This run uses the IHP SG13G2 PDK with a modified .lib file. The gates' delay, capacitance and power values were changed, so the results differ from those of the original IHP SG13G2. The other PDK files (.lef, .gds, wire RC) are unchanged.

<file path="src/rtl/fact_seq_if.sv">
// fact_seq_if: request/response bundle between a controller and the factorial engine.
// The controller drives the operand and start strobe; the engine returns status and result.
interface fact_seq_if #(
  parameter int WIDTH   = 32,
  parameter int N_WIDTH = 8
);
  logic               start;
  logic [N_WIDTH-1:0] number;
  logic               busy;
  logic               done;
  logic [WIDTH-1:0]   fact;
  logic               overflow;

  modport master (
    output start, number,
    input  busy, done, fact, overflow
  );

  modport slave (
    input  start, number,
    output busy, done, fact, overflow
  );
endinterface

</file>
<file path="src/rtl/fact_seq.sv">
// fact_seq: sequential factorial engine, one multiply per clock.
// A request is accepted only in IDLE. The result and overflow flag are held until the
// next completion. The overflow flag is sticky across one computation and is cleared
// when the next request is accepted.
module fact_seq #(
  parameter int WIDTH   = 32,
  parameter int N_WIDTH = 8
) (
  input logic        clk,
  input logic        reset,
  fact_seq_if.slave  bus
);

  typedef enum logic [0:0] {
    IDLE = 1'b0,
    CALC = 1'b1
  } state_t;

  localparam int PW = WIDTH + N_WIDTH;

  localparam logic [WIDTH-1:0]   ACC_ONE = {{(WIDTH-1){1'b0}}, 1'b1};
  localparam logic [N_WIDTH-1:0] CNT_ONE = {{(N_WIDTH-1){1'b0}}, 1'b1};

  state_t             state;
  logic [WIDTH-1:0]   acc;
  logic [N_WIDTH-1:0] cnt;
  logic               ovf;
  logic [PW-1:0]      prod;
  logic               prod_hi_nz;

  // Full-width unsigned product of the running value and the current multiplier.
  always_comb begin
    prod       = {{N_WIDTH{1'b0}}, acc} * {{WIDTH{1'b0}}, cnt};
    prod_hi_nz = (prod[PW-1:WIDTH] != {N_WIDTH{1'b0}});
  end

  // Control FSM with datapath registers and registered outputs.
  always_ff @(posedge clk) begin
    if (reset) begin
      state        <= IDLE;
      acc          <= ACC_ONE;
      cnt          <= {N_WIDTH{1'b0}};
      ovf          <= 1'b0;
      bus.busy     <= 1'b0;
      bus.done     <= 1'b0;
      bus.fact     <= {WIDTH{1'b0}};
      bus.overflow <= 1'b0;
    end else begin
      bus.done <= 1'b0;
      case (state)
        IDLE: begin
          if (bus.start) begin
            cnt          <= bus.number;
            acc          <= ACC_ONE;
            ovf          <= 1'b0;
            bus.overflow <= 1'b0;
            bus.busy     <= 1'b1;
            state        <= CALC;
          end
        end
        CALC: begin
          if (cnt > CNT_ONE) begin
            // Count down towards 1 so that cnt never wraps below 1.
            acc <= prod[WIDTH-1:0];
            ovf <= ovf | prod_hi_nz;
            cnt <= cnt - CNT_ONE;
          end else begin
            bus.fact     <= acc;
            bus.overflow <= ovf;
            bus.done     <= 1'b1;
            bus.busy     <= 1'b0;
            state        <= IDLE;
          end
        end
        default: begin
          state    <= IDLE;
          bus.busy <= 1'b0;
        end
      endcase
    end
  end

endmodule

</file>
<file path="src/flat_wrapper.sv">
// flat-port wrapper written by rule: the top's interface ports become plain ports
module fact_seq_flat 
#(
  parameter int WIDTH   = 32,
  parameter int N_WIDTH = 8
)
  (clk, reset, bus_start, bus_number, bus_busy, bus_done, bus_fact, bus_overflow);
  fact_seq_if #(.WIDTH(WIDTH), .N_WIDTH(N_WIDTH)) bus_i ();
  input logic clk;
  input logic reset;
  input wire logic [$bits(bus_i.start)-1:0] bus_start;
  input wire logic [$bits(bus_i.number)-1:0] bus_number;
  output wire logic [$bits(bus_i.busy)-1:0] bus_busy;
  output wire logic [$bits(bus_i.done)-1:0] bus_done;
  output wire logic [$bits(bus_i.fact)-1:0] bus_fact;
  output wire logic [$bits(bus_i.overflow)-1:0] bus_overflow;
  assign bus_i.start = bus_start;
  assign bus_i.number = bus_number;
  assign bus_busy = bus_i.busy;
  assign bus_done = bus_i.done;
  assign bus_fact = bus_i.fact;
  assign bus_overflow = bus_i.overflow;
  fact_seq #(.WIDTH(WIDTH), .N_WIDTH(N_WIDTH)) u_core (.clk(clk), .reset(reset), .bus(bus_i));
endmodule
</file>
<file path="config.mk">
export PLATFORM = ihp-sg13g2
export DESIGN_NAME = fact_seq_flat
export DESIGN_NICKNAME = d
export VERILOG_FILES = /design/src/rtl/fact_seq_if.sv /design/src/rtl/fact_seq.sv /design/src/flat_wrapper.sv
export SDC_FILE = /design/constraint.sdc
export NUM_CORES = 1
export LEC_CHECK = 0
export BUFFER_PORTS_ARGS = -buffer_cell sg13g2_buf_2
export CAP_MARGIN = 5
export CORE_MARGIN = 24
export CORE_UTILIZATION = 40
export DETAILED_ROUTE_END_ITERATION = 12
export GPL_TIMING_DRIVEN = 1
export LIB_FILES = /design/modified/sg13g2_stdcell_typ_1p20V_25C.lib
export SYNTH_ARGS = -nofsm -noshare
export SYNTH_HDL_FRONTEND = slang
export SYNTH_SLANG_ARGS = --single-unit
</file>
<file path="constraint.sdc">
create_clock -name clk -period 3.4 [get_ports clk]
set_input_delay 0.34 -clock clk [delete_from_list [all_inputs] [get_ports clk]]
set_output_delay 0.34 -clock clk [all_outputs]
set_load 0.01 [all_outputs]
</file>
<file path="ihp-sg13g2_excerpts/config.mk">
# Excerpt of ihp-sg13g2/config.mk
# The design's config.mk overrides what is set with ?=.
export DONT_USE_CELLS += \
sg13g2_lgcp_1 \
sg13g2_sighold \
sg13g2_slgcp_1 \
sg13g2_dfrbp_2
export MIN_ROUTING_LAYER    ?= Metal2
export MAX_ROUTING_LAYER    ?= Metal5
</file>
<file path="ihp-sg13g2_excerpts/tech.lef">
# Excerpt of ihp-sg13g2/lef/sg13g2_tech.lef
LAYER Metal2
  TYPE ROUTING ;
  DIRECTION VERTICAL ;
  PITCH 0.48 ;
  WIDTH 0.20 ;
END Metal2
LAYER Metal3
  TYPE ROUTING ;
  DIRECTION HORIZONTAL ;
  PITCH 0.42 ;
  WIDTH 0.20 ;
END Metal3
LAYER Metal4
  TYPE ROUTING ;
  DIRECTION VERTICAL ;
  PITCH 0.48 ;
  WIDTH 0.20 ;
END Metal4
LAYER Metal5
  TYPE ROUTING ;
  DIRECTION HORIZONTAL ;
  PITCH 0.42 ;
  WIDTH 0.20 ;
END Metal5
# Excerpt of ihp-sg13g2/lef/sg13g2_stdcell.lef
SITE CoreSite
  CLASS CORE ;
  SIZE 0.48 BY 3.78 ;
END CoreSite
</file>
<file path="ihp-sg13g2_excerpts/setRC.tcl">
# Excerpt of ihp-sg13g2/setRC.tcl
# Resistance in kohm and capacitance in pF, per um of wire. Final timing uses extracted values instead.
set_layer_rc -layer Metal2 -resistance 2.53519E-03 -capacitance 1.69121E-04
set_layer_rc -layer Metal3 -resistance 1.54329E-03 -capacitance 1.82832E-04
set_layer_rc -layer Metal4 -resistance 6.31424E-04 -capacitance 1.66454E-04
set_layer_rc -layer Metal5 -resistance 6.84051E-04 -capacitance 8.57431E-05
set_wire_rc -signal -resistance 2.07259E-03 -capacitance 1.73072E-04
set_wire_rc -clock -resistance 2.48603E-03 -capacitance 1.44812E-04
</file>
<file path="ihp-sg13g2_excerpts/modified/cells.lib">
/* modified .lib (not the original values) */
/* Excerpt of the modified library that the flow read. Cells: for some kinds of gate, the type with
   the most instances after synthesis of the first run. Some cells of the worst setup path after
   layout of the first run are included. Some of that path's arcs have their delay table, with only
   the index points near the path's slews and loads. The other tables are samples, cut to their
   first index points. Other cells, attributes and tables are omitted. */
/* /design/modified/sg13g2_stdcell_typ_1p20V_25C.lib (modified) */
library (sg13g2_stdcell_typ_1p20V_25C) {
  delay_model : table_lookup;
  capacitive_load_unit (1,pf);
  leakage_power_unit : "1pW";
  time_unit : "1ns";
  voltage_unit : "1V";
  nom_voltage : 1.2;
  power_lut_template (POWER_7x7ds1) {
    variable_1 : input_transition_time;
    variable_2 : total_output_net_capacitance;
  }
  lu_table_template (TIMING_DELAY_7x7ds1) {
    variable_1 : input_net_transition;
    variable_2 : total_output_net_capacitance;
  }
  power_lut_template (passive_POWER_7x1ds1) {
    variable_1 : input_transition_time;
  }
  cell (sg13g2_a21oi_1) {
    area : 9.072;
    cell_leakage_power : 131.649;
    pin (Y) {
      direction : "output";
      function : "!((A1*A2)+B1)";
    }
    pin (A1) {
      direction : "input";
      capacitance : 0.00241114;
    }
    pin (A2) {
      direction : "input";
      capacitance : 0.00243959;
    }
    pin (B1) {
      direction : "input";
      capacitance : 0.00230263;
    }
  }
  cell (sg13g2_a21oi_2) {
    area : 14.5152;
    pin (Y) {
      direction : "output";
      function : "!((A1*A2)+B1)";
      timing () {
        related_pin : "A2";
        timing_sense : negative_unate;
        timing_type : combinational;
        cell_rise (TIMING_DELAY_7x7ds1) {
          index_1 ("0.0186, 0.0966");
          index_2 ("0.001, 0.0468");
          values ( \
            "0.0535452, 0.195009", \
            "0.082476, 0.229799" \
          );
        }
      }
    }
    pin (A1) {
      direction : "input";
      capacitance : 0.00465043;
    }
    pin (A2) {
      direction : "input";
      capacitance : 0.00486422;
    }
    pin (B1) {
      direction : "input";
      capacitance : 0.00451209;
    }
  }
  cell (sg13g2_and2_1) {
    area : 9.072;
    cell_leakage_power : 246.322;
    pin (X) {
      direction : "output";
      function : "(A*B)";
    }
    pin (A) {
      direction : "input";
      capacitance : 0.00193235;
    }
    pin (B) {
      direction : "input";
      capacitance : 0.00192745;
    }
  }
  cell (sg13g2_and4_1) {
    area : 14.5152;
    pin (X) {
      direction : "output";
      function : "(A*B*C*D)";
      timing () {
        related_pin : "A";
        timing_sense : positive_unate;
        timing_type : combinational;
        cell_rise (TIMING_DELAY_7x7ds1) {
          index_1 ("0.0186, 0.0966, 0.174");
          index_2 ("0.001, 0.0234, 0.039");
          values ( \
            "0.0819238, 0.141588, 0.174397", \
            "0.103579, 0.163737, 0.196488", \
            "0.121266, 0.182084, 0.215053" \
          );
        }
      }
    }
    pin (A) {
      direction : "input";
      capacitance : 0.00180103;
    }
    pin (B) {
      direction : "input";
      capacitance : 0.0018968;
    }
    pin (C) {
      direction : "input";
      capacitance : 0.0018933;
    }
    pin (D) {
      direction : "input";
      capacitance : 0.00189935;
    }
  }
  cell (sg13g2_buf_1) {
    area : 7.2576;
    cell_leakage_power : 209.602;
    pin (X) {
      direction : "output";
      function : "A";
    }
    pin (A) {
      direction : "input";
      capacitance : 0.00228602;
    }
  }
  cell (sg13g2_buf_8) {
    area : 23.5872;
    pin (X) {
      direction : "output";
      function : "A";
      timing () {
        related_pin : "A";
        timing_sense : positive_unate;
        timing_type : combinational;
        cell_rise (TIMING_DELAY_7x7ds1) {
          index_1 ("0.0186, 0.0966, 0.174");
          index_2 ("0.001, 0.1872");
          values ( \
            "0.0536356, 0.123563", \
            "0.0899314, 0.160987", \
            "0.113545, 0.186486" \
          );
        }
      }
    }
    pin (A) {
      direction : "input";
      capacitance : 0.00865144;
    }
  }
  cell (sg13g2_dfrbpq_1) {
    area : 48.9888;
    cell_leakage_power : 755.564;
    pin (Q) {
      direction : "output";
      function : "IQ";
      timing () {
        related_pin : "CLK";
        timing_sense : non_unate;
        timing_type : rising_edge;
        cell_rise (TIMING_DELAY_7x7ds1) {
          index_1 ("0.0186, 0.0966, 0.174");
          index_2 ("0.001, 0.0234, 0.039");
          values ( \
            "0.106292, 0.150658, 0.180113", \
            "0.13184, 0.176597, 0.206131", \
            "0.149295, 0.19397, 0.223496" \
          );
        }
      }
    }
    pin (CLK) {
      direction : "input";
      capacitance : 0.00216035;
      internal_power () {
        rise_power (passive_POWER_7x1ds1) {
          index_1 ("0.0186, 0.0966");
          values ( \
            "0.00718042, 0.00692933" \
          );
        }
      }
    }
    pin (D) {
      direction : "input";
      capacitance : 0.0011073;
    }
    pin (RESET_B) {
      direction : "input";
      capacitance : 0.00396759;
    }
    ff (IQ,IQN) {
      clear : "RESET_B'";
      clocked_on : "CLK";
      next_state : "D";
    }
  }
  cell (sg13g2_inv_1) {
    area : 5.4432;
    cell_leakage_power : 92.6147;
    pin (Y) {
      direction : "output";
      function : "!(A)";
      timing () {
        related_pin : "A";
        timing_sense : negative_unate;
        timing_type : combinational;
        cell_rise (TIMING_DELAY_7x7ds1) {
          index_1 ("0.0186, 0.0966");
          index_2 ("0.001, 0.0234");
          values ( \
            "0.0150122, 0.0619747", \
            "0.0290784, 0.0929867" \
          );
        }
      }
    }
    pin (A) {
      direction : "input";
      capacitance : 0.00223661;
    }
  }
  cell (sg13g2_mux2_1) {
    area : 18.144;
    cell_leakage_power : 332.558;
    pin (X) {
      direction : "output";
      function : "(!S*A0)+(S*A1)";
      timing () {
        related_pin : "A0";
        timing_sense : positive_unate;
        timing_type : combinational;
        cell_rise (TIMING_DELAY_7x7ds1) {
          index_1 ("0.0186, 0.0966, 0.174");
          index_2 ("0.001, 0.0234, 0.039");
          values ( \
            "0.0824283, 0.156109, 0.202423", \
            "0.119481, 0.193509, 0.239924", \
            "0.144695, 0.219655, 0.266219" \
          );
        }
      }
    }
    pin (A0) {
      direction : "input";
      capacitance : 0.00275274;
    }
    pin (A1) {
      direction : "input";
      capacitance : 0.00285576;
    }
    pin (S) {
      direction : "input";
      capacitance : 0.00499981;
    }
  }
  cell (sg13g2_nand2_1) {
    area : 7.2576;
    cell_leakage_power : 92.62;
    pin (Y) {
      direction : "output";
      function : "!(A*B)";
      timing () {
        related_pin : "A";
        timing_sense : negative_unate;
        timing_type : combinational;
        cell_fall (TIMING_DELAY_7x7ds1) {
          index_1 ("0.0186, 0.0966");
          index_2 ("0.001, 0.0234");
          values ( \
            "0.0256269, 0.105521", \
            "0.0449915, 0.140759" \
          );
        }
      }
      internal_power () {
        related_pin : "B";
        rise_power (POWER_7x7ds1) {
          index_1 ("0.0186, 0.0966");
          index_2 ("0.001, 0.0234");
          values ( \
            "0.0015537, 0.00167122", \
            "0.00143219, 0.00156279" \
          );
        }
      }
    }
    pin (A) {
      direction : "input";
      capacitance : 0.00288593;
    }
    pin (B) {
      direction : "input";
      capacitance : 0.00297812;
    }
  }
  cell (sg13g2_nor2_1) {
    area : 7.2576;
    cell_leakage_power : 102.825;
    pin (Y) {
      direction : "output";
      function : "!(A+B)";
    }
    pin (A) {
      direction : "input";
      capacitance : 0.00243254;
    }
    pin (B) {
      direction : "input";
      capacitance : 0.00233525;
    }
  }
  cell (sg13g2_nor4_2) {
    area : 21.7728;
    pin (Y) {
      direction : "output";
      function : "!(A+B+C+D)";
      timing () {
        related_pin : "A";
        timing_sense : negative_unate;
        timing_type : combinational;
        cell_fall (TIMING_DELAY_7x7ds1) {
          index_1 ("0.0186, 0.0966");
          index_2 ("0.001, 0.0468, 0.078");
          values ( \
            "0.0303983, 0.0926003, 0.131926", \
            "0.0675283, 0.145174, 0.186407" \
          );
        }
      }
    }
    pin (A) {
      direction : "input";
      capacitance : 0.0046071;
    }
    pin (B) {
      direction : "input";
      capacitance : 0.00457373;
    }
    pin (C) {
      direction : "input";
      capacitance : 0.00453765;
    }
    pin (D) {
      direction : "input";
      capacitance : 0.00442718;
    }
  }
  cell (sg13g2_o21ai_1) {
    area : 9.072;
    cell_leakage_power : 236.817;
    pin (Y) {
      direction : "output";
      function : "!((A1+A2)*B1)";
      timing () {
        related_pin : "A2";
        timing_sense : negative_unate;
        timing_type : combinational;
        cell_rise (TIMING_DELAY_7x7ds1) {
          index_1 ("0.0186, 0.0966");
          index_2 ("0.001, 0.0234");
          values ( \
            "0.0602383, 0.222855", \
            "0.0905343, 0.259552" \
          );
        }
      }
    }
    pin (A1) {
      direction : "input";
      capacitance : 0.00252866;
    }
    pin (A2) {
      direction : "input";
      capacitance : 0.00250545;
    }
    pin (B1) {
      direction : "input";
      capacitance : 0.00240722;
    }
  }
  cell (sg13g2_or2_1) {
    area : 9.072;
    cell_leakage_power : 183.832;
    pin (X) {
      direction : "output";
      function : "(A+B)";
      timing () {
        related_pin : "A";
        timing_sense : positive_unate;
        timing_type : combinational;
        cell_rise (TIMING_DELAY_7x7ds1) {
          index_1 ("0.0186, 0.0966");
          index_2 ("0.001, 0.0234");
          values ( \
            "0.0349474, 0.0758514", \
            "0.0579888, 0.0992174" \
          );
        }
      }
    }
    pin (A) {
      direction : "input";
      capacitance : 0.00224656;
    }
    pin (B) {
      direction : "input";
      capacitance : 0.00209038;
    }
  }
  cell (sg13g2_tiehi) {
    area : 7.2576;
    cell_leakage_power : 102.777;
    pin (L_HI) {
      direction : "output";
      function : "1";
    }
  }
  cell (sg13g2_xnor2_1) {
    area : 14.5152;
    cell_leakage_power : 407.063;
    pin (Y) {
      direction : "output";
      function : "!(A^B)";
      timing () {
        related_pin : "A";
        timing_sense : non_unate;
        timing_type : combinational;
        cell_rise (TIMING_DELAY_7x7ds1) {
          index_1 ("0.174, 0.3294");
          index_2 ("0.001, 0.0234");
          values ( \
            "0.0663616, 0.165066", \
            "0.0816596, 0.197993" \
          );
        }
      }
      internal_power () {
        related_pin : "B";
        rise_power (POWER_7x7ds1) {
          index_1 ("0.0186, 0.0966");
          index_2 ("0.001, 0.0234, 0.039");
          values ( \
            "0.0046137, 0.00459453, 0.00448986", \
            "0.00441813, 0.00450957, 0.00448735" \
          );
        }
      }
    }
    pin (A) {
      direction : "input";
      capacitance : 0.00421634;
    }
    pin (B) {
      direction : "input";
      capacitance : 0.00381623;
    }
  }
}
</file>
# results with the modified .lib
# Use of the excerpt's cells after synthesis of the first run
[synth_cells_by_type]
columns = ["lib_cell", "n", "total_area_um2"]
rows = [
  ["nand2_1", 469, 3403.8],
  ["xnor2_1", 280, 4064.3],
  ["o21ai_1", 255, 2313.4],
  ["buf_1", 180, 1306.4],
  ["a21oi_1", 151, 1369.9],
  ["nor2_1", 101, 733.0],
  ["dfrbpq_1", 77, 3772.1],
  ["and2_1", 76, 689.5],
  ["inv_1", 68, 370.1],
  ["or2_1", 58, 526.2],
  ["buf_8", 30, 707.6],
  ["mux2_1", 12, 217.7],
  ["a21oi_2", 12, 174.2],
  ["nor4_2", 3, 65.3],
  ["and4_1", 1, 14.5],
  ["tiehi", 1, 7.3],
  ["other types (23)", 587, 6968.7],
  ["all cells", 2361, 26704.0],
]

# Slew, load and delay along the final worst setup path of the first run
# Extracted parasitics: loads include the wires, and delays are computed at the effective capacitance, not at the whole load.
[layout_launch]
path_type = "register to register"
launch_clk_at_ns = 0.2883
[layout_arcs]
columns = ["lib_cell", "pins", "edges", "input_wire_delay_ns", "input_slew_ns", "fanout", "load_cap_pF", "cell_delay_ns", "t_out_ns"]
rows = [
  ["dfrbpq_1", "CLK to Q", "rise to rise", 0.0000, 0.0261, 3, 0.0188, 0.1440, 0.4323],
  ["buf_8", "A to X", "rise to rise", 0.0001, 0.0571, 4, 0.0199, 0.0786, 0.5110],
  ["buf_2", "A to X", "rise to rise", 0.0002, 0.0238, 3, 0.0170, 0.0796, 0.5908],
  ["buf_4", "A to X", "rise to rise", 0.0004, 0.0430, 7, 0.0427, 0.1127, 0.7039],
  ["nand2_1", "A to Y", "rise to fall", 0.0011, 0.0554, 2, 0.0082, 0.0630, 0.7680],
  ["o21ai_1", "A2 to Y", "fall to rise", 0.0001, 0.0558, 3, 0.0149, 0.1775, 0.9456],
  ["xnor2_1", "A to Y", "rise to rise", 0.0001, 0.1828, 3, 0.0111, 0.1120, 1.0578],
  ["a21oi_1", "B1 to Y", "rise to fall", 0.0001, 0.0866, 1, 0.0038, 0.0530, 1.1108],
  ["a22oi_1", "B2 to Y", "fall to rise", 0.0000, 0.0600, 1, 0.0057, 0.0968, 1.2076],
  ["xor2_1", "B to X", "rise to rise", 0.0001, 0.0932, 3, 0.0120, 0.1132, 1.3209],
  ["xnor2_1", "B to Y", "rise to rise", 0.0001, 0.0837, 2, 0.0102, 0.0856, 1.4066],
  ["xor2_1", "B to X", "rise to rise", 0.0001, 0.0777, 3, 0.0192, 0.1368, 1.5434],
  ["[... 6 more ...]", "--", "--", "--", "--", "--", "--", "--", "--"],
  ["a221oi_1", "A2 to Y", "fall to rise", 0.0006, 0.0418, 1, 0.0052, 0.1730, 2.6196],
  ["buf_2", "A to X", "rise to rise", 0.0000, 0.1381, 2, 0.0118, 0.1185, 2.7382],
  ["o21ai_1", "A1 to Y", "rise to fall", 0.0003, 0.0378, 1, 0.0033, 0.0647, 2.8032],
  ["buf_2", "A to X", "fall to fall", 0.0000, 0.0605, 4, 0.0189, 0.1005, 2.9037],
  ["a21oi_2", "A2 to Y", "fall to rise", 0.0003, 0.0400, 1, 0.0058, 0.0766, 2.9806],
  ["a21oi_2", "B1 to Y", "rise to fall", 0.0001, 0.0599, 1, 0.0043, 0.0370, 3.0176],
  ["o21ai_1", "A2 to Y", "fall to rise", 0.0000, 0.0381, 1, 0.0036, 0.0871, 3.1048],
  ["buf_2", "A to X", "rise to rise", 0.0000, 0.0781, 6, 0.0243, 0.1158, 3.2206],
  ["and4_1", "A to X", "rise to rise", 0.0003, 0.0579, 1, 0.0049, 0.1034, 3.3242],
  ["nor4_2", "A to Y", "rise to fall", 0.0000, 0.0356, 1, 0.0037, 0.0424, 3.3667],
  ["a221oi_1", "A2 to Y", "fall to rise", 0.0000, 0.0414, 1, 0.0036, 0.1579, 3.5246],
  ["a22oi_1", "A2 to Y", "rise to fall", 0.0000, 0.1189, 1, 0.0027, 0.0973, 3.6220],
]
[layout_path_end]
arrival_time_ns = 3.6220
required_time_ns = 3.6137
slack_ns = -0.0083

# results with the modified .lib
==> flow_summary.toml, run 1 <==
[global_routing]
grt_pass1_wl_microns = 89600
grt_overflow = 0
antenna_found_initial = 0
grt_pass1_vias = 14600
grt_usage_pct = 7.75
grt_max_degree = 17

[sta]
tightestPinTransition_ps = 441
setup_viol = 1
slew_violations = 0
fin_crit_ps = 3410
rsz0062_at_grt = "yes"
hold_viol = 0
period_share_pct = 100
max_freq_mhz = 293
drv_fanout = 1
fin_tns_setup_ps = -8.32
fin_worst_skew_ps = 18.9
slew_headroom_pct = 82.4
worst_slack_ps = -8.32

[floorplanning]
ios = 46
rows = 67
core_sq_mm = 0.0654
start_util_pct = 40.8
n_tap_cell = 0
fp.dieW_microns = 306
die_area_sq_mm = 0.0939
die_y_microns = 306

[critical_path]
required_ps = 3610
cp-end-kind = "flop"
crit_top_cell = "buf_2"
critPathArrivalTime_ps = 3620
cp_num_buf_inv = 7
worst_path_max_delay_cell = "mux2_1"
crit_type = "flop to flop"
max_stage_delay_ps = 200
cp-start-kind = "flop"
critical-path-top-delay-family = "compound AO/OA/AOI/OAI gates"
cp_max_fo = 7

[routing]
drtIter0Drc = 755
ant_nets = 0
vias = 15200
drt-metal2-wl_microns = 29600
dr_wl_metal4_microns = 2690
drc = 0
wl_per_cell_microns = 22.1
firstDrtPassIters = 4
top_layer = "Metal5"
wl_microns = 56300
avgViaCountPerCell = 5.96
wl_metal3_microns = 23900

[placement]
gp_congestion = 0.480
place_hpwl_microns = 46100
dp.cells = 2493
port_buffers = 45

[clock_tree]
clkTransAtPathRegs_ps = 30
clkLatencyLatePin_ps = 300
cts_inserted_buffers = 17
cts.sinks = 77
htreeDepth = 4
cts_tree = "done"
hold_buffers = 0
clockBufferDepth = 2
cts_root_buffer = "buf_8"

[synth]
ys_warn_count = 1
ys.flop_type = "dfrbpq_1"
synth.avg_cell_area_sq_um = 11.3
syn-cell-area_sq_mm = 0.0267
ys_types = 39
syn_inst = 2361
ys_seq_area_share_pct = 14.1
ys_seq_elements = 77

[finish]
layout_commonest_cell = "nand2_1"
fin_nets = 2551
finish.utilization_pct = 43.2
fin_cells = 2541
drive_above_1_share_pct = 7.67
area_growth_syn_to_layout_pct = 5.88
diodes = 0
final_cell_mix = "nand2_1 (464), xnor2_1 (280), buf_1 (263)"

[job]
cap_violations = 0

[outcome]
status = "finished, violations left"
violations = "max-fanout violations, negative setup slack"

[pwr]
powerDensity_mw_per_mm2 = 78.6
ir_drop_mv = 6.57
p_leak_nw = 4260

[hold_path]
hp-class = "flop to flop"
-- worst reg2reg max path: cells and delay by family (launching register included) --
family / cells / stage delay (ps)
AND/OR/NAND/NOR: 4 / 300
buffers and inverters: 7 / 730
multiplexers: 1 / 200
XOR/XNOR: 4 / 450
AO/OA/AOI/OAI: 13 / 1530
flip-flops: 1 / 140
-- sequential cells by signal (all words and copies together) (netlist names) --
name                 cells
u_core.state             1
u_core.bus.overflow      1
u_core.bus.busy          1
u_core.acc              32
u_core.ovf               1
u_core.bus.done          1
u_core.bus.fact         32
u_core.cnt               8
-- metal layers --
layer,vias up,track usage (%)
Metal3,404,12.3
Metal2,6764,19.1
Metal5,-,0
Metal1,7981,-
Metal4,8,0.372
-- synth_stat cells, types with 59 or more instances --
master	n	area, sq um
a21oi_1	151	1370
and2_1	76	689
buf_1	180	1310
dfrbpq_1	77	3770
inv_1	68	370
nand2_1	469	3400
nand3_1	59	535
nor2_1	101	733
o21ai_1	255	2310
xnor2_1	280	4060
xor2_1	122	1770
-- power breakdown --
part	switching (mW)	internal (mW)
clock	0.333	0.500
sequential	0.0318	0.823
combinational	0.368	0.161
total	0.733	1.48
-- repair_timing --
| item | in CTS | in global routing |
|---|---|---|
| pin swaps | 14 | 56 |
| setup endpoints to repair | 1 | 2 |
| resized for setup | 10 | 44 |
| setup buffers | 11 | 18 |
-- area by class of cell --
class	count	area, sq um
Inverter	70	388
Multi-Input combinational cell	1916	19500
Timing Repair Buffer	381	3310
Tie cell	77	559
Sequential cell	77	3790
Clock buffer	20	771
Fill cell	4238	37100
-- final timing paths --
path	slack, ps	startpoint	endpoint	cells past startpoint
min reg2reg	220	u_core.bus.fact[11]$_SDFFE_PP0P_	u_core.bus.fact[11]$_SDFFE_PP0P_	2
max reg2reg	-8	u_core.cnt[2]$_SDFFE_PP0P_	u_core.ovf$_SDFFE_PP0P_	29
max	-8	u_core.cnt[2]$_SDFFE_PP0P_	u_core.ovf$_SDFFE_PP0P_	29
min	220	u_core.bus.fact[11]$_SDFFE_PP0P_	u_core.bus.fact[11]$_SDFFE_PP0P_	2
-- cells by family after synthesis --
| logic type | synth area share, % |
|---|---|
| other | 0.0272 |
| AO/OA/AOI/OAI | 20.0 |
| flip-flops | 14.1 |
| AND/OR/NAND/NOR | 29.9 |
| buffers and inverters | 13.3 |
| XOR/XNOR | 21.9 |
| multiplexers | 0.815 |
-- through the flow --
| step | power, mW | instance area, sq um | worst slack [ps] | hold slack, ps |
|---|---|---|---|---|
| 4_1_cts | 2.22 | 27900 | 1.33 | 213 |
| 2_1_floorplan | 1.24 | 27300 | 389 | 203 |
| 3_3_place_gp | 1.35 | 27000 | -140 | 209 |
| 5_1_grt | 2.35 | 28300 | -310 | 229 |
| 6_report | 2.22 | 28300 | -8.32 | 219 |
| 3_5_place_dp | 1.36 | 27000 | -207 | 216 |
Note: power is estimated with default switching activity, not from simulation.
==> run 2, diff against run 1 <==
--- a/config.mk
+++ b/config.mk
@@ -7,11 +7,13 @@
 export LEC_CHECK = 0
 export BUFFER_PORTS_ARGS = -buffer_cell sg13g2_buf_2
 export CAP_MARGIN = 5
-export CORE_MARGIN = 24
+export CORE_ASPECT_RATIO = 1.1
+export CORE_MARGIN = 25
 export CORE_UTILIZATION = 40
 export DETAILED_ROUTE_END_ITERATION = 12
 export GPL_TIMING_DRIVEN = 1
 export LIB_FILES = /design/modified/sg13g2_stdcell_typ_1p20V_25C.lib
+export REMOVE_ABC_BUFFERS = 1
 export SYNTH_ARGS = -nofsm -noshare
 export SYNTH_HDL_FRONTEND = slang
 export SYNTH_SLANG_ARGS = --single-unit
# results with the modified .lib
==> flow_summary.toml, run 2 (synthesis results as in run 1) <==
[clock_tree]
clockBufferDepth = 2
htreeDepth = 4
clkTransAtPathRegs_ps = 30
cts_tree = "done"
cts_inserted_buffers = 17
clkLatencyLatePin_ps = 300
cts.sinks = 77
cts_root_buffer = "buf_8"

[critical_path]
cp_max_fo = 8
critPathArrivalTime_ps = 3740
cp-start-kind = "flop"
crit_type = "flop to flop"
max_stage_delay_ps = 200
worst_path_max_delay_cell = "dfrbpq_1"
crit_top_cell = "buf_2"
cp-end-kind = "flop"
r2r_cells = 32
required_ps = 3600

[finish]
area_growth_syn_to_layout_pct = 6.72
final_cell_mix = "nand2_1 (469), xnor2_1 (280), buf_1 (279)"
fin_cells = 2562
fillers = 4247
drive_above_1_share_pct = 7.65
finish.utilization_pct = 43.2
layout_commonest_cell = "nand2_1"
reg_top3 = "u_core.acc x32, u_core.bus.fact x32, u_core.cnt x8"
fin_nets = 2572
final_cell_area_sq_mm = 0.0285
diodes = 0

[floorplanning]
core_sq_mm = 0.0660
die_y_microns = 321
ios = 46
rows = 71
start_util_pct = 40.5
fp.dieW_microns = 296
die_area_sq_mm = 0.0951
n_tap_cell = 0

[routing]
drt-metal2-wl_microns = 31400
avgViaCountPerCell = 6.09
drtIter0Drc = 1135
dr_wl_metal4_microns = 3780
wl_per_cell_microns = 22.0
ant_nets = 0
drc = 0
wl_microns = 56300
wl_metal3_microns = 21100
vias = 15600
firstDrtPassIters = 5

[sta]
fin_crit_ps = 3540
drv_fanout = 1
worst_slack_ps = -139
fin_tns_setup_ps = -139
period_share_pct = 104
tightestPinTransition_ps = 401
slew_headroom_pct = 84.0
max_freq_mhz = 283
hold_viol = 0
rsz0062_at_grt = "yes"
fin_worst_skew_ps = 14.0
whs_ps = 217
setup_viol = 1
slew_violations = 0

[placement]
gp_congestion = 0.473
dpl_cell_area_sq_mm = 0.0269
pre_cts_ws_ps = -212
port_buffers = 45
dp.cells = 2497
place_hpwl_microns = 46400

[global_routing]
grt_pass1_wl_microns = 88700
grt_max_degree = 17
grt_usage_pct = 7.58
grt_pass1_vias = 14500
grt_overflow = 0
antenna_found_initial = 0

[hold_path]
hp-class = "flop to flop"
hold_path_depth = 2

[job]
cap_violations = 0

[pwr]
p_leak_nw = 4320
ir_drop_mv = 4.31
p_total_mw = 2.22
powerDensity_mw_per_mm2 = 78.1

[outcome]
status = "finished, violations left"
violations = "max-fanout violations, negative setup slack"
## run 2: cell count changes in the layout (fill, tap and decap cells not counted), sizes merged
cell,previous run,this run
buf,401,422
## run 2: critical path: cells and delay by family (launching register included)
kind	cells	cell delay, ps
simple gates	5	420
compound gates	16	1540
mux	1	150
buf+inv	10	1150
flops	1	200
## run 2: repair_timing
action	4_1_cts	5_1_grt
pin swaps	46	48
setup buffers	24	21
hold buffers	0	0
resized for setup	46	29
endpoints found under the setup margin	1	1
## run 2: power by group
| part | total, mW | switching, mW | internal (mW) |
|---|---|---|---|
| combinational | 0.545 | 0.369 | 0.176 |
| sequential | 0.852 | 0.0282 | 0.824 |
| clock | 0.828 | 0.324 | 0.500 |
| total | 2.22 | 0.721 | 1.50 |
## run 2: path summary, 6_finish.rpt
check	from	to	slack, ps
setup / recovery	u_core.acc[2]$_SDFFE_PP0P_	u_core.ovf$_SDFFE_PP0P_	-140
hold / removal	u_core.bus.fact[23]$_SDFFE_PP0P_	u_core.bus.fact[23]$_SDFFE_PP0P_	220
setup reg to reg	u_core.acc[2]$_SDFFE_PP0P_	u_core.ovf$_SDFFE_PP0P_	-140
hold reg to reg	u_core.bus.fact[23]$_SDFFE_PP0P_	u_core.bus.fact[23]$_SDFFE_PP0P_	220
## run 2: cell type report
| type | count | area (sq um) | area share, % |
|---|---|---|---|
| multi-input cells | 1916 | 19500 | 68.3 |
| flip-flops and latches | 77 | 3790 | 13.3 |
| repair buffers | 402 | 3530 | 12.4 |
| clock buffers | 20 | 771 | 2.71 |
| tie cells | 77 | 559 | 1.96 |
| inverters | 70 | 388 | 1.36 |
## run 2: per-layer routing
metal   GRT usage [%]  vias up  share of wire [%]
Metal1              -     8019                  -
Metal2           20.7     6983                 56
Metal3           10.5      593                 38
Metal4          0.265        4                6.7
Metal5              0        -              0.050
==> run 3, diff against run 2 <==
--- a/config.mk
+++ b/config.mk
@@ -6,10 +6,10 @@
 export NUM_CORES = 1
 export LEC_CHECK = 0
 export BUFFER_PORTS_ARGS = -buffer_cell sg13g2_buf_2
-export CAP_MARGIN = 5
 export CORE_ASPECT_RATIO = 1.1
 export CORE_MARGIN = 25
 export CORE_UTILIZATION = 40
+export CTS_BUF_LIST = sg13g2_buf_4
 export DETAILED_ROUTE_END_ITERATION = 12
 export GPL_TIMING_DRIVEN = 1
 export LIB_FILES = /design/modified/sg13g2_stdcell_typ_1p20V_25C.lib
# results with the modified .lib
==> flow_summary.toml, run 3 (synthesis results as in run 1) <==
[outcome]
status = "finished, violations left"
violations = "max-fanout violations, negative setup slack"

[hold_path]
hold_path_depth = 2
hp-class = "input pin to flop"

[clock_tree]
hold_buffers = 0
cts_inserted_buffers = 17
cts_tree = "done"
clockBufferDepth = 2
cts_root_buffer = "buf_4"
clkTransAtPathRegs_ps = 50
clkLatencyLatePin_ps = 320
htreeDepth = 4
cts.sinks = 77

[global_routing]
grt_usage_pct = 7.56
antenna_found_initial = 0
grt_max_degree = 17
grt_overflow = 0
grt_pass1_wl_microns = 88500
grt_pass1_vias = 14500

[floorplanning]
core_sq_mm = 0.0660
ios = 46
fp.dieW_microns = 296
start_util_pct = 40.5
rows = 71
die_area_sq_mm = 0.0951
die_y_microns = 321
n_tap_cell = 0

[critical_path]
worst_path_max_delay_cell = "a221oi_1"
cp-start-kind = "flop"
ff2ff_setup_slack_ps = -110
cp-end-kind = "flop"
r2r_cells = 33
crit_top_cell = "buf_2"
crit_cells = 33
critical-path-top-delay-family = "compound AO/OA/AOI/OAI gates"
crit_type = "flop to flop"
max_stage_delay_ps = 210
required_ps = 3630
cp_num_buf_inv = 11
critPathArrivalTime_ps = 3730
cp_max_fo = 5

[pwr]
powerDensity_mw_per_mm2 = 63.0
p_total_mw = 1.76
ir_drop_mv = 2.33
p_leak_nw = 4340

[placement]
dpl_cell_area_sq_mm = 0.0269
pre_cts_ws_ps = -212
port_buffers = 45
place_hpwl_microns = 46400
dp.cells = 2497
gp_congestion = 0.473

[finish]
fin_cells = 2559
area_growth_syn_to_layout_pct = 4.39
fillers = 4314
fin_nets = 2569
final_cell_area_sq_mm = 0.0279
reg_top3 = "u_core.acc x32, u_core.bus.fact x32, u_core.cnt x8"
drive_above_1_share_pct = 7.54
final_cell_mix = "nand2_1 (469), xnor2_1 (280), buf_1 (273)"
finish.utilization_pct = 42.3
layout_commonest_cell = "nand2_1"
diodes = 0

[sta]
hold_viol = 0
max_freq_mhz = 285
fin_crit_ps = 3510
slew_headroom_pct = 84.8
rsz0062_at_grt = "yes"
setup_viol = 1
tightestPinTransition_ps = 381
drv_fanout = 1
fin_worst_skew_ps = 19.2
slew_violations = 0
worst_slack_ps = -105
period_share_pct = 103

[routing]
drtIter0Drc = 1075
vias = 15500
avgViaCountPerCell = 6.06
wl_metal3_microns = 21100
ant_nets = 0
drc = 0
wl_per_cell_microns = 21.9
wl_microns = 56100
firstDrtPassIters = 5
dr_wl_metal4_microns = 3750
drt-metal2-wl_microns = 31200

[job]
cap_violations = 0
[run 3: power by group]
group	switching [mW]	internal, mW	total [mW]
Combinational	0.370	0.171	0.542
Sequential	0.0280	0.820	0.848
Clock	0.234	0.130	0.368
Total	0.633	1.12	1.76
[run 3: area by class of cell]
cell class                 instances  area, sq um  area share [%]
clock buffer                      17          247           0.885
clock inverter                     3         16.3          0.0586
inverter                          70          388            1.39
multi-input combinational       1916        19400            69.7
sequential                        77         3790            13.6
tie                               77          559            2.00
timing repair buffer             399         3450            12.4
[run 3: what timing repair did]
action,in CTS,in global routing
pin swaps,42,42
setup buffers,26,17
endpoints found under the setup margin,1,1
resized for setup,45,24
[run 3: path summary, 6_finish.rpt]
kind	to	startpoint
worst min register to register	u_core.bus.fact[23]$_SDFFE_PP0P_	u_core.bus.fact[23]$_SDFFE_PP0P_
worst max-delay path	u_core.ovf$_SDFFE_PP0P_	u_core.acc[1]$_SDFFE_PP0P_
worst min-delay path	u_core.bus.fact[4]$_SDFFE_PP0P_	reset
worst max register to register	u_core.ovf$_SDFFE_PP0P_	u_core.acc[1]$_SDFFE_PP0P_
[run 3: per-layer routing]
metal	global-route usage [%]	part of all wire (%)	vias to the layer above
Metal1	-	-	8015
Metal4	0.292	6.7	11
Metal5	0	0.086	-
Metal2	20.6	56	6917
Metal3	10.5	38	552
[run 3: stage by stage]
stage / hold slack (ps) / TNS [ps]
global route: 155 / -420
finish: 209 / -105
CTS: 168 / 0
detailed placement: 214 / -212
floorplan: 200 / -142
global placement: 211 / -69.0
